<file path="src/rtl/contador_modulo.sv">
// Parametrised modulo-N up/down counter with clock-enable prescaler, synchronous load and
// terminal-count pulse. Define CONTADOR_SATURATE_EN to saturate at the bounds instead of wrapping.
module contador_modulo #(
  parameter int unsigned WIDTH  = 3,
  parameter int unsigned MODULO = 5,
  parameter int unsigned DIV    = 1
) (
  input  logic             clock,
  input  logic             reset_n,
  input  logic             enable,
  input  logic             up_down,
  input  logic             load,
  input  logic [WIDTH-1:0] load_value,
  output logic [WIDTH-1:0] S,
  output logic             tc
);

  localparam logic [WIDTH-1:0] TOP = WIDTH'(MODULO - 1);

  typedef enum logic {
    ARMING  = 1'b0,
    RUNNING = 1'b1
  } run_state_t;

  run_state_t run_state;
  logic       running;
  logic       step;
  logic [WIDTH-1:0] s_next;
  logic             tc_next;

  // Reset release is taken up by one edge so the first count step lands on the second edge.
  always_ff @(posedge clock or negedge reset_n) begin
    if (!reset_n) begin
      run_state <= ARMING;
    end else begin
      run_state <= RUNNING;
    end
  end

  assign running = (run_state == RUNNING);

  generate
    if (DIV > 1) begin : g_prescaler
      localparam int unsigned PW = $clog2(DIV);
      localparam logic [PW-1:0] PLAST = PW'(DIV - 1);

      logic [PW-1:0] presc;

      always_ff @(posedge clock or negedge reset_n) begin
        if (!reset_n) begin
          presc <= '0;
        end else if (running) begin
          if (load) begin
            presc <= '0;
          end else if (enable) begin
            presc <= (presc == PLAST) ? '0 : presc + PW'(1);
          end
        end
      end

      assign step = running && enable && !load && (presc == PLAST);
    end else begin : g_no_prescaler
      assign step = running && enable && !load;
    end
  endgenerate

  always_comb begin
    s_next  = S;
    tc_next = 1'b0;
    if (running) begin
      if (load) begin
        s_next = (load_value > TOP) ? TOP : load_value;
      end else if (step) begin
        if (up_down) begin
`ifdef CONTADOR_SATURATE_EN
          if (S != TOP) begin
            s_next  = S + WIDTH'(1);
            tc_next = (s_next == TOP);
          end
`else
          if (S == TOP) begin
            s_next  = '0;
            tc_next = 1'b1;
          end else begin
            s_next = S + WIDTH'(1);
          end
`endif
        end else begin
`ifdef CONTADOR_SATURATE_EN
          if (S != '0) begin
            s_next  = S - WIDTH'(1);
            tc_next = (s_next == '0);
          end
`else
          if (S == '0) begin
            s_next  = TOP;
            tc_next = 1'b1;
          end else begin
            s_next = S - WIDTH'(1);
          end
`endif
        end
      end
    end
  end

  always_ff @(posedge clock or negedge reset_n) begin
    if (!reset_n) begin
      S  <= '0;
      tc <= 1'b0;
    end else begin
      S  <= s_next;
      tc <= tc_next;
    end
  end

endmodule
</file>
<file path="config.mk">
export PLATFORM = asap7
export DESIGN_NAME = contador_modulo
export DESIGN_NICKNAME = d
export VERILOG_FILES = /design/src/rtl/contador_modulo.sv
export SDC_FILE = /design/constraint.sdc
export NUM_CORES = 1
export LEC_CHECK = 0
export ABC_AREA = 1
export BUFFER_PORTS_ARGS = -buffer_cell BUFx4_ASAP7_75t_R
export CAP_MARGIN = 20
export CORE_AREA = 1 1 5.1 5.3
export CORNER = TC
export DETAILED_ROUTE_END_ITERATION = 16
export DIE_AREA = 0 0 6.1 6.3
export GPL_ROUTABILITY_DRIVEN = 0
export GPL_TIMING_DRIVEN = 0
export SYNTH_ARGS = -nofsm -noshare
export SYNTH_HDL_FRONTEND = slang
export SYNTH_SLANG_ARGS = --single-unit
export TNS_END_PERCENT = 10
</file>
<file path="constraint.sdc">
# times in ps, capacitances in fF
create_clock -name clock -period 253 [get_ports clock]
set_input_delay 25.3 -clock clock [delete_from_list [all_inputs] [get_ports clock]]
set_output_delay 25.3 -clock clock [all_outputs]
set_load 10 [all_outputs]
</file>
# Word-level counts from Yosys, hierarchy flattened
# Index checks and enable logic that the tools add are counted.
# totals
regBits	5
latch_bits	0
ramBits	0
rom_bits	0
input_bits	8
out_inout_bits	4
word_cells	25
mem_count	0
# classes
n_addsub	2
multipliers	0
div	0
n_lt_le_gt_ge	1
n_eq_ne	1
shifts	0
muxes	12
bitwise	0
reduce_logical	6
# op_table
op	n
$mux W3	6
$mux W1	6
$add A3 B1 Y3 const B	1
$eq A3 B3 Y1 const B	1
$gt A3 B3 Y1 const B	1
$logic_not A3 Y1	1
$sub A3 B1 Y3 const B	1
$logic_and A1 B1 Y1	2
$reduce_and A2 Y1	1
$reduce_bool A2 Y1	1
$logic_not A1 Y1	1

# Longest topological paths before layout
# Gate-level depths: netlist (run 1).
# depth
ltp_word	6
mapped_depth	5
depth_no_buf	5

# Least setup slack after synthesis (run 1)
# Ideal clock, no wire load.
# synth_path
path_kind	register to register
start	register S[0]
end	register S[1]
setup_ps	26.6
t_arrival_ps	196.2
t_required_ps	226.4
path_slack_ps	30.2
stages_incl_launch_ff	5
path_buffers	0
period_less_slack_ps	222.8
cell_sequence	DFFASRHQNx1 > INVx1 > OA21x2 > OAI21x1 > AOI21x1
# synth_between
elab_chain_len	5
word_cells_on_any_way	9
cone_classes	2 x add/sub; 1 x eq/ne; 5 x mux; 1 x reduce/logical
# synth_rtl
item	line_no	rtl
start, declared	14	output logic [WIDTH-1:0] S,
start signal, assigned	112	S <= s_next;
$sub A3 B1 Y3 (tied with other cells)	99	s_next = S - WIDTH'(1);
$mux W3 (on tied branches)	95, 81	
$mux W3 *	74	if (up_down) begin
$mux W3 *	73	end else if (step) begin
$mux W3 *	71	if (load) begin
# Mark *: on every way between the ends. The rest lies on a longest branch, timed or not. The select of a mux whose other input is x is not followed.
# A chain may end at the register's enable or synchronous reset.

# Worst setup path in the final report (run 1)
# layout_path
start	register S[2]
end	output S[2]
# No word-level cell between the ends.

==> results of run 1 <==
==> cell families (layout without fill, tap and decap cells) <==
logic type	after synthesis	after routing	share of synthesized area, %
buffers and inverters	10	26	8.60
AO/OA/AOI/OAI	13	13	30.6
other	1	6	0.806
flip-flops	5	5	34.9
AND/OR/NAND/NOR	14	14	25.0
==> final cells by class <==
type | count | area share, %
Timing Repair Buffer | 12 | 14.9
Tap cell | 30 | 10.9
Inverter | 10 | 5.83
Tie cell | 6 | 3.28
Multi-Input combinational cell | 27 | 37.7
Sequential cell | 5 | 23.7
Clock buffer | 4 | 3.64
==> worst max path at each step <==
stage	start	to	slack (ps)	cells after the start
finish	S[2]	S[2]	49	2
global route	S[2]	S[2]	44	2
CTS	S[2]	S[2]	47	2
detailed placement	S[0]	S[1]	48	5
global placement	S[0]	S[1]	48	5
floorplan	S[0]	S[1]	30	4
==> layout by cell type, fill, tap and decap left out, drive strengths merged, types with 2 or more instances in the layout <==
cell type	n
TIEHI	6
DFFASRHQN	5
NAND2	5
AND2	2
OAI21	4
OA21	4
BUF	16
AOI21	2
NOR2	4
INV	10
==> worst max-delay path: cells and delay by family (launching register included) <==
family,cells,cell delay [ps]
DFF,1,78
buffers and inverters,2,65
==> cells in the mapped netlist <==
library cell  n  area (um2)
INVx1         8       0.350
DFFASRHQNx1   5        1.90
NAND2x1       5       0.437
OA21x2        4       0.408
OAI21x1       4       0.467
NOR2x1        3       0.262
AOI21x1       2       0.233
INVx2         2       0.117
AND2x2        1      0.0875
AND2x4        1       0.146
AND3x1        1      0.0875
AND4x1        1       0.102
AO31x2        1       0.233
AOI211x1      1       0.175
AOI22x1       1       0.146
NOR2x2        1       0.146
OR2x2         1      0.0875
TIEHIx1       1      0.0437
==> state kept, by name (all words and copies together) (netlist names) <==
name / cells
run_state: 1
tc: 1
S: 3
==> per-stage QoR <==
step	worst slack [ps]	util, %
final	48.5	48.8
after global routing	43.5	48.8
after CTS	46.6	48.8
after detailed placement	47.8	46.6
after global placement	48.5	46.6
after floorplan	30.2	-
==> power groups by stage <==
| stage | combinational [mW] | clock (mW) | sequential [mW] |
|---|---|---|---|
| final | 0.0437 | 0.0250 | 0.0265 |
| after global routing | 0.0458 | 0.0268 | 0.0267 |
| after CTS | 0.0440 | 0.0257 | 0.0266 |
| after detailed placement | 0.0436 | 0 | 0.0269 |
| after global placement | 0.0436 | 0 | 0.0269 |
| after floorplan | 0.0333 | 0 | 0.0263 |
==> what timing repair did <==
item                                   4_1_cts  5_1_grt
setup endpoints to repair                    0        0
endpoints found under the hold margin        5        0
resized for setup                            0        0
hold buffers                                 1        0
==> metal layers <==
layer | vias up | GRT usage (%) | share of wire, %
M1 | 172 | - | -
M7 | - | 0 | 0
M2 | 197 | 7.29 | 36
M5 | 0 | 1.09 | 2.2
M6 | 0 | 0 | 0
M4 | 5 | 3.33 | 14
M3 | 17 | 6.10 | 47
==> metrics, run 1 <==
status finished clean; Max Cap Viol 0; Crit Path Category reg2out; internal cell power 0.0545 mW; area occupied by multi-input gates 3.02 um2; worst endpoint data arrival time 179 ps; drt first pass iters 3; WL M2 33 um; #FFs+latches synth 5; clk sinks 5; fillcell total 95; DP Area 7.64 um2; drt total wl 92 um; crit share post-route 80.8%; total CTS buffers 3; Ys Warns 1; post-DP HPWL 79.7 um; VDD IR max 3.13 mV; Sw Ratio 42.7%; critical path's slowest cell DFFASRHQNx1; DIE HEIGHT 6.30 um; Post-CTS Setup Inserts 0; Finished Layout Cells 94; Worst Hold Class in2async; Max FO, Critical Path 4; DRC viols 0; H-tree levels 1; TritonCTS clock tree done; row count 15; r2r endpoint S[1]; Avg Vias per Cell 4.16; Post-DRT Antenna Nets 0; Clock Power Share 26.3%; Syn Inst Count 43; global-route wire length before repair 172 um; RSZ-0062 raised after global routing no; FF-to-FF setup slack 52 ps; CTS Root Cell BUFx2; Antenna diodes 0; Setup TNS 0 ps; share of cells above drive strength 1 42.2%; switching pwr 0.0406 mW; cell area after synthesis 5.42 um2; full die area 38.4 um2; crit-path max cell delay 78 ps; minimum clock period 204 ps; routed wl M4 13 um; Reg area 1.90 um2; die width 6.10 um; combinational share of power 45.9%; worst r2r src S[0]; pin count of the biggest net entering global routing 6; Pleak 5.10 nW; Global Route Usage Sum 3.56%; I/O Buffers 11; Clk Latency, worst-skew pair 35 ps; IO Pins 12; Reg2Reg Depth 5; Yosys cell types 18; slew margin rel. 80.7%; Placeable Area 16.4 um2; routed vias 391; global route overflow 0; Final Skew 1.78 ps; iteration-0 DRC count of the detailed router 6; largest buffer count on any clock path 2; Tot Pwr 0.0951 mW; hold slack 1.27 ps; Cell Pwr Density 11900 nW/um2; Final Setup Violations 0; Critical Path RT 228 ps; element type at the critical path end output pin; Finished Cell Area 8.00 um2; Hold Violations, Final 0; final net count 73; Area growth syn-to-layout 47.6%; max-slew violations 0; FMAX 4.89 GHz; post-synthesis sequential area ratio 34.9%; Cells after DPL 89; Reg clk slew, reported paths 12 ps; register share of total power 27.9%; Worst Tran Pin Value 61.6 ps; M3 wire len 43 um; vias in the first global route 393; Starting Density 33.1%; CP cell instances INVx2 -> BUFx4; syn avg cell area 0.126 um2; Startpoint Class register; WL per Instance 0.979 um
Power figures use the tool's default switching activity.
==> inputs of run 2 (changes only) <==
==> constraint.sdc (replaced) <==
# times in ps, capacitances in fF
create_clock -name clock -period 180 [get_ports clock]
set_input_delay 18 -clock clock [delete_from_list [all_inputs] [get_ports clock]]
set_output_delay 18 -clock clock [all_outputs]
set_load 10 [all_outputs]
==> run 2 against run 1 <==
Compared with the run above:
- the flow now finishes with violations (setup timing)
- die area is the same
- worst setup slack worse by 53 ps
- clock skew decreased by 0.16 ps
- power grew 57%
- design area up 9.7%
- sequential power grew 32%
- hold slack better by 10 ps
- core utilization up 4.7 points
- routed wire length grew 4.3%
- non-clock buffer count is 6 higher
- count of clock-buffer cells in the layout is the same
- via count up 15%
- largest cell class unchanged
- highest routed layer unchanged
==> metrics, run 2 (synthesis gave the netlist of run 1 again) <==
Final Skew 1.63 ps (was 1.78 ps); row count 15 (unchanged); max-slew violations 0 (unchanged); worst r2r src S[0] (unchanged); critical path's slowest cell DFFASRHQNx1 (unchanged); Startpoint Class register (unchanged); DIE HEIGHT 6.30 um (unchanged); I/O Buffers 11 (unchanged); minimum clock period 185 ps; share of cells above drive strength 1 50.0% (was 42.2%); Worst Tran Pin Value 53.7 ps (was 61.6 ps); clk sinks 5 (unchanged); global-route wire length before repair 164 um (was 172 um); FMAX 5.42 GHz; slew margin rel. 83.2% (was 80.7%); Reg2Reg Depth 6 (was 5); Pleak 6.13 nW (was 5.10 nW); Worst Hold Class in2async (unchanged); total CTS buffers 3 (unchanged); Max FO, Critical Path 3 (was 4); drt total wl 96 um (was 92 um); Avg Vias per Cell 4.48 (was 4.16); Antenna diodes 0 (unchanged); Finished Layout Cells 100 (was 94); crit path buf inv count 2 (unchanged); Max Cap Viol 0 (unchanged); H-tree levels 1 (unchanged); Critical Path RT 162 ps (was 228 ps); Cells after DPL 89 (unchanged); Setup TNS -11.8 ps (was 0 ps); Crit Path Category reg2out (unchanged); hold slack 11.7 ps (was 1.27 ps); TritonCTS clock tree done (unchanged); pin count of the biggest net entering global routing 6 (unchanged); most frequent cells in the layout 8 x BUFx4, 7 x INVx1, 6 x TIEHIx1, 6 x BUFx2 (was 11 x BUFx4, 8 x INVx1, 6 x TIEHIx1); vias in the first global route 423 (was 393); Final Setup Violations 3 (was 0); max reg flops 3 (unchanged); CP cell instances INVx1 -> BUFx6f (was INVx2 -> BUFx4); Largest Register S (unchanged); family with the most delay on the worst path flip-flops (unchanged); final net count 79 (was 73); routed vias 448 (was 391); Cell Pwr Density 17000 nW/um2 (was 11900 nW/um2); full die area 38.4 um2 (unchanged); global route overflow 0 (unchanged); DRC viols 0 (unchanged); worst endpoint data arrival time 167 ps (was 179 ps); DP Area 7.68 um2 (was 7.64 um2); Tot Pwr 0.150 mW (was 0.0951 mW); iteration-0 DRC count of the detailed router 0 (was 6); WL per Instance 0.960 um (was 0.979 um); IO Pins 12 (unchanged); FF-to-FF setup slack -4 ps (was 52 ps); crit-path max cell delay 76 ps (was 78 ps); Clk Latency, worst-skew pair 36 ps (was 35 ps); Area growth syn-to-layout 61.8% (was 47.6%); utilization after layout 53.5% (was 48.8%); setup ws final -4.62 ps (was 48.5 ps); VDD IR max 3.99 mV (was 3.13 mV); element type at the critical path end output pin (unchanged); post-DP HPWL 77.1 um (was 79.7 um); crit share post-route 103%; status complete, but fails checks (was finished clean); Hold Violations, Final 0 (unchanged); Finished Cell Area 8.78 um2 (was 8.00 um2); Starting Density 33.1% (unchanged); largest buffer count on any clock path 2 (unchanged); r2r endpoint S[1] (unchanged); Global Route Usage Sum 3.49% (was 3.56%); failing checks setup timing; DP Worst Slack -26.3 ps (was 47.8 ps); RSZ-0062 raised after global routing yes (was no); Placeable Area 16.4 um2 (unchanged); biggest regs S x3, run_state x1, tc x1 (unchanged); Post-DRT Antenna Nets 0 (unchanged); drt first pass iters 1 (was 3); commonest non-fill, non-tap cell in the layout BUFx4 (unchanged); Reg clk slew, reported paths 12 ps (about the same); die width 6.10 um (unchanged); CTS Root Cell BUFx2 (unchanged)
==> run 2: cell types whose count changed in the layout (fill, tap and decap cells not counted), moves of 2 or more <==
cell / previous run / this run
BUFx4: 11 / 8
BUFx3: 0 / 4
INVx3: 0 / 2
BUFx6f: 0 / 3
==> run 2: worst max path at each step <==
stage               startpoint  endpoint  slack (ps)  depth (start not counted)
floorplan                 S[0]      S[1]         -18                          5
CTS                       S[0]      S[1]         -12                          6
detailed placement        S[0]      S[1]         -26                          5
global placement          S[0]      S[1]         -28                          5
finish                    S[1]      S[1]          -5                          2
global route              S[0]      S[1]         -10                          6
==> run 2: where the power goes <==
part / total (mW) / leakage, nW / switching, mW / internal [mW]
sequential: 0.0351 / 0.859 / 0.00408 / 0.0310
clock: 0.0356 / 0.273 / 0.0134 / 0.0222
combinational: 0.0790 / 5.00 / 0.0448 / 0.0342
==> run 2: worst register-to-register path: stages, from the launching register on <==
cell and delay [ps]:
DFFASRHQNx1 58, BUFx6f 24, AND2x4 25, NOR2x2 16, AOI21x1 16, OAI21x1 14, AOI21x1 13
==> run 2: timing repair <==
action                                 4_1_cts  5_1_grt
endpoints found under the hold margin        5        0
setup endpoints to repair                    5        4
gates resized for setup                      1        5
pin swaps                                    0        2
setup buffers                                2        3
hold buffers                                 2        0
==> run 2: layer usage <==
layer	up-vias	global-route usage [%]	wire, um
M7	-	0	0
M6	0	0	0
M5	0	0.871	2
M4	4	4.36	17
M3	31	5.78	42
M2	228	6.60	34
M1	185	-	-
==> run 2: final cells by class <==
type | count | area [um2]
Sequential cell | 5 | 1.90
Timing Repair Buffer | 18 | 1.87
Tap cell | 30 | 0.875
Tie cell | 6 | 0.262
Inverter | 10 | 0.510
Multi-Input combinational cell | 27 | 3.08
Fill cell | 100 | 7.63
Clock buffer | 4 | 0.292
==> inputs of run 3 (changes only) <==
--- a/config.mk
+++ b/config.mk
@@ -8,10 +8,10 @@
 export ABC_AREA = 1
 export BUFFER_PORTS_ARGS = -buffer_cell BUFx4_ASAP7_75t_R
 export CAP_MARGIN = 20
-export CORE_AREA = 1 1 5.1 5.3
+export CORE_AREA = 2 2 6.1 6.3
 export CORNER = TC
 export DETAILED_ROUTE_END_ITERATION = 16
-export DIE_AREA = 0 0 6.1 6.3
+export DIE_AREA = 0 0 8.1 8.3
 export GPL_ROUTABILITY_DRIVEN = 0
 export GPL_TIMING_DRIVEN = 0
 export SYNTH_ARGS = -nofsm -noshare
==> run 3 against run 2 <==
Compared with the run above:
- via count down 6.3%
- sequential power rose by 2%
- the run still ends with setup timing unresolved
- largest cell class unchanged
- power down 4.0%
- final cell count decreased by 1.0%
- combinational power is 7.5% lower
- clock power decreased by 2%
- highest routed layer unchanged
- core utilization down 0.72 points
- flip-flop and latch count stayed put
==> metrics, run 3 (synthesis gave the netlist of run 1 again) <==
FMAX 5.27 GHz (was 5.42 GHz); CP cell instances NOR2x1 -> BUFx3 -> AOI211x1 -> OAI21x1 -> NAND2x1 (was INVx1 -> BUFx6f); crit path buf inv count 1 (was 2); final net count 78 (was 79); worst endpoint data arrival time 206 ps (was 167 ps); Worst Hold Class in2async (unchanged); most frequent cells in the layout 8 x BUFx4, 7 x INVx1, 6 x TIEHIx1, 6 x BUFx2 (unchanged); largest buffer count on any clock path 2 (unchanged); WL per Instance 1.15 um (was 0.960 um); Hold Violations, Final 0 (unchanged); crit share post-route 105% (was 103%); full die area 67.2 um2 (was 38.4 um2); Antenna diodes 0 (unchanged); Post-DRT Antenna Nets 0 (unchanged); crit-path max cell delay 69 ps (was 76 ps); failing checks setup timing (unchanged); routed vias 420 (was 448); TritonCTS clock tree done (unchanged); Largest Register S (unchanged); Reg clk slew, reported paths 12 ps (about the same); Critical Path RT 197 ps (was 162 ps); DIE HEIGHT 8.30 um (was 6.30 um); FF-to-FF setup slack -10 ps (was -4 ps); H-tree levels 1 (unchanged); hold slack 13.3 ps (was 11.7 ps); Starting Density 33.5% (was 33.1%); Max Cap Viol 0 (unchanged); Global Route Usage Sum 2.30% (was 3.49%); Max FO, Critical Path 3 (unchanged); pin count of the biggest net entering global routing 6 (unchanged); DP Worst Slack -27.4 ps (was -26.3 ps); worst setup path endpoint S[2] (was S[1]); status complete, but fails checks (unchanged); critical path's slowest cell DFFASRHQNx1 (unchanged); element type at the critical path end register (was output pin); RSZ-0062 raised after global routing yes (unchanged); GRT Max-Usage Layer M3 (was M2); Reg2Reg Depth 5 (was 6); r2r endpoint S[2] (was S[1]); worst r2r src S[1] (was S[0]); Cell Pwr Density 16800 nW/um2 (was 17000 nW/um2); Critical Path Stages 5 (was 2); Tot Pwr 0.144 mW (was 0.150 mW); Final Setup Violations 4 (was 3); Startpoint Class register (unchanged); Avg Vias per Cell 4.24 (was 4.48); max-slew violations 0 (unchanged); I/O Buffers 11 (unchanged); Pleak 5.80 nW (was 6.13 nW); slew margin rel. 85.3% (was 83.2%); Placeable Area 16.2 um2 (was 16.4 um2); global route overflow 0 (unchanged); GRT M2 Usage 4.31% (was 6.60%); post-DP HPWL 96.4 um (was 77.1 um); vias in the first global route 440 (was 423); Setup TNS -28.7 ps (was -11.8 ps); family with the most delay on the worst path flip-flops (unchanged); setup ws final -9.78 ps (was -4.62 ps); Final Skew 1.35 ps (was 1.63 ps); M4 usage 2.10% (was 4.36%); Worst Setup SP S[1] (unchanged); DRC viols 0 (unchanged); drt total wl 114 um (was 96 um); row count 15 (unchanged); global-route wire length before repair 197 um (was 164 um); share of cells above drive strength 1 47.8% (was 50.0%); Crit Path Category reg2reg (was reg2out); biggest regs S x3, run_state x1, tc x1 (unchanged); iteration-0 DRC count of the detailed router 10 (was 0); Clk Latency, worst-skew pair 35 ps (was 36 ps); M3 Use GR 4.46% (was 5.78%); Area growth syn-to-layout 57.5% (was 61.8%); max reg flops 3 (unchanged); utilization after layout 52.8% (was 53.5%); clk sinks 5 (unchanged); drt first pass iters 2 (was 1); minimum clock period 190 ps (was 185 ps); Worst Tran Pin Value 47.0 ps (was 53.7 ps); total CTS buffers 3 (unchanged); VDD IR max 2.71 mV (was 3.99 mV); commonest non-fill, non-tap cell in the layout BUFx4 (unchanged); CTS Root Cell BUFx2 (unchanged); die width 8.10 um (was 6.10 um); IO Pins 12 (unchanged)
run 3: changes by cell type in the layout (fill, tap and decap cells not counted):
cell    delta
BUFx4f     +1
NOR2x2     -1
BUFx6f     -2
NOR2x1     +1
run 3: power by group:
group / leakage (nW) / internal [mW] / switching, mW
sequential: 0.859 / 0.0310 / 0.00465
combinational: 4.67 / 0.0305 / 0.0426
clock: 0.273 / 0.0222 / 0.0127
total: 5.80 / 0.0837 / 0.0599
run 3: through the flow:
stage          instances  area (um2)
2_1_floorplan         48        5.69
3_3_place_gp          89        7.68
3_5_place_dp          89        7.68
4_1_cts               99        8.53
5_1_grt               99        8.54
6_report              99        8.54
run 3: layout make-up:
cell class	instances	area (um2)
Clock buffer	4	0.292
Fill cell	100	7.64
Inverter	10	0.510
Multi-Input combinational cell	27	3.02
Sequential cell	5	1.90
Tap cell	30	0.875
Tie cell	6	0.262
Timing Repair Buffer	17	1.69
run 3: worst min path at each step:
stage	startpoint	to	slack (ps)	depth (start not counted)
after detailed placement	reset_n	S[2]	18	1
after floorplan	reset_n	S[0]	-3	0
final	reset_n	S[2]	13	3
after global routing	reset_n	S[2]	14	3
after global placement	reset_n	S[2]	18	1
after CTS	reset_n	S[2]	13	3
run 3: metal layers:
layer,wire [um],vias to the layer above
M4,12,6
M3,52,16
M7,0,-
M6,0,0
M1,-,182
M2,44,216
M5,5,0
run 3: worst register-to-register path: stages (launching register included):
cell,delay (ps)
DFFASRHQNx1,69
NOR2x1,32
BUFx3,27
AOI211x1,16
OAI21x1,13
NAND2x1,14
run 3: repair_timing:
item | 4_1_cts | 5_1_grt
hold buffers | 2 | 0
resized for setup | 3 | 1
setup endpoints to repair | 5 | 5
endpoints found under the hold margin | 5 | 0
pin swaps | 5 | 0
setup buffers | 4 | 0
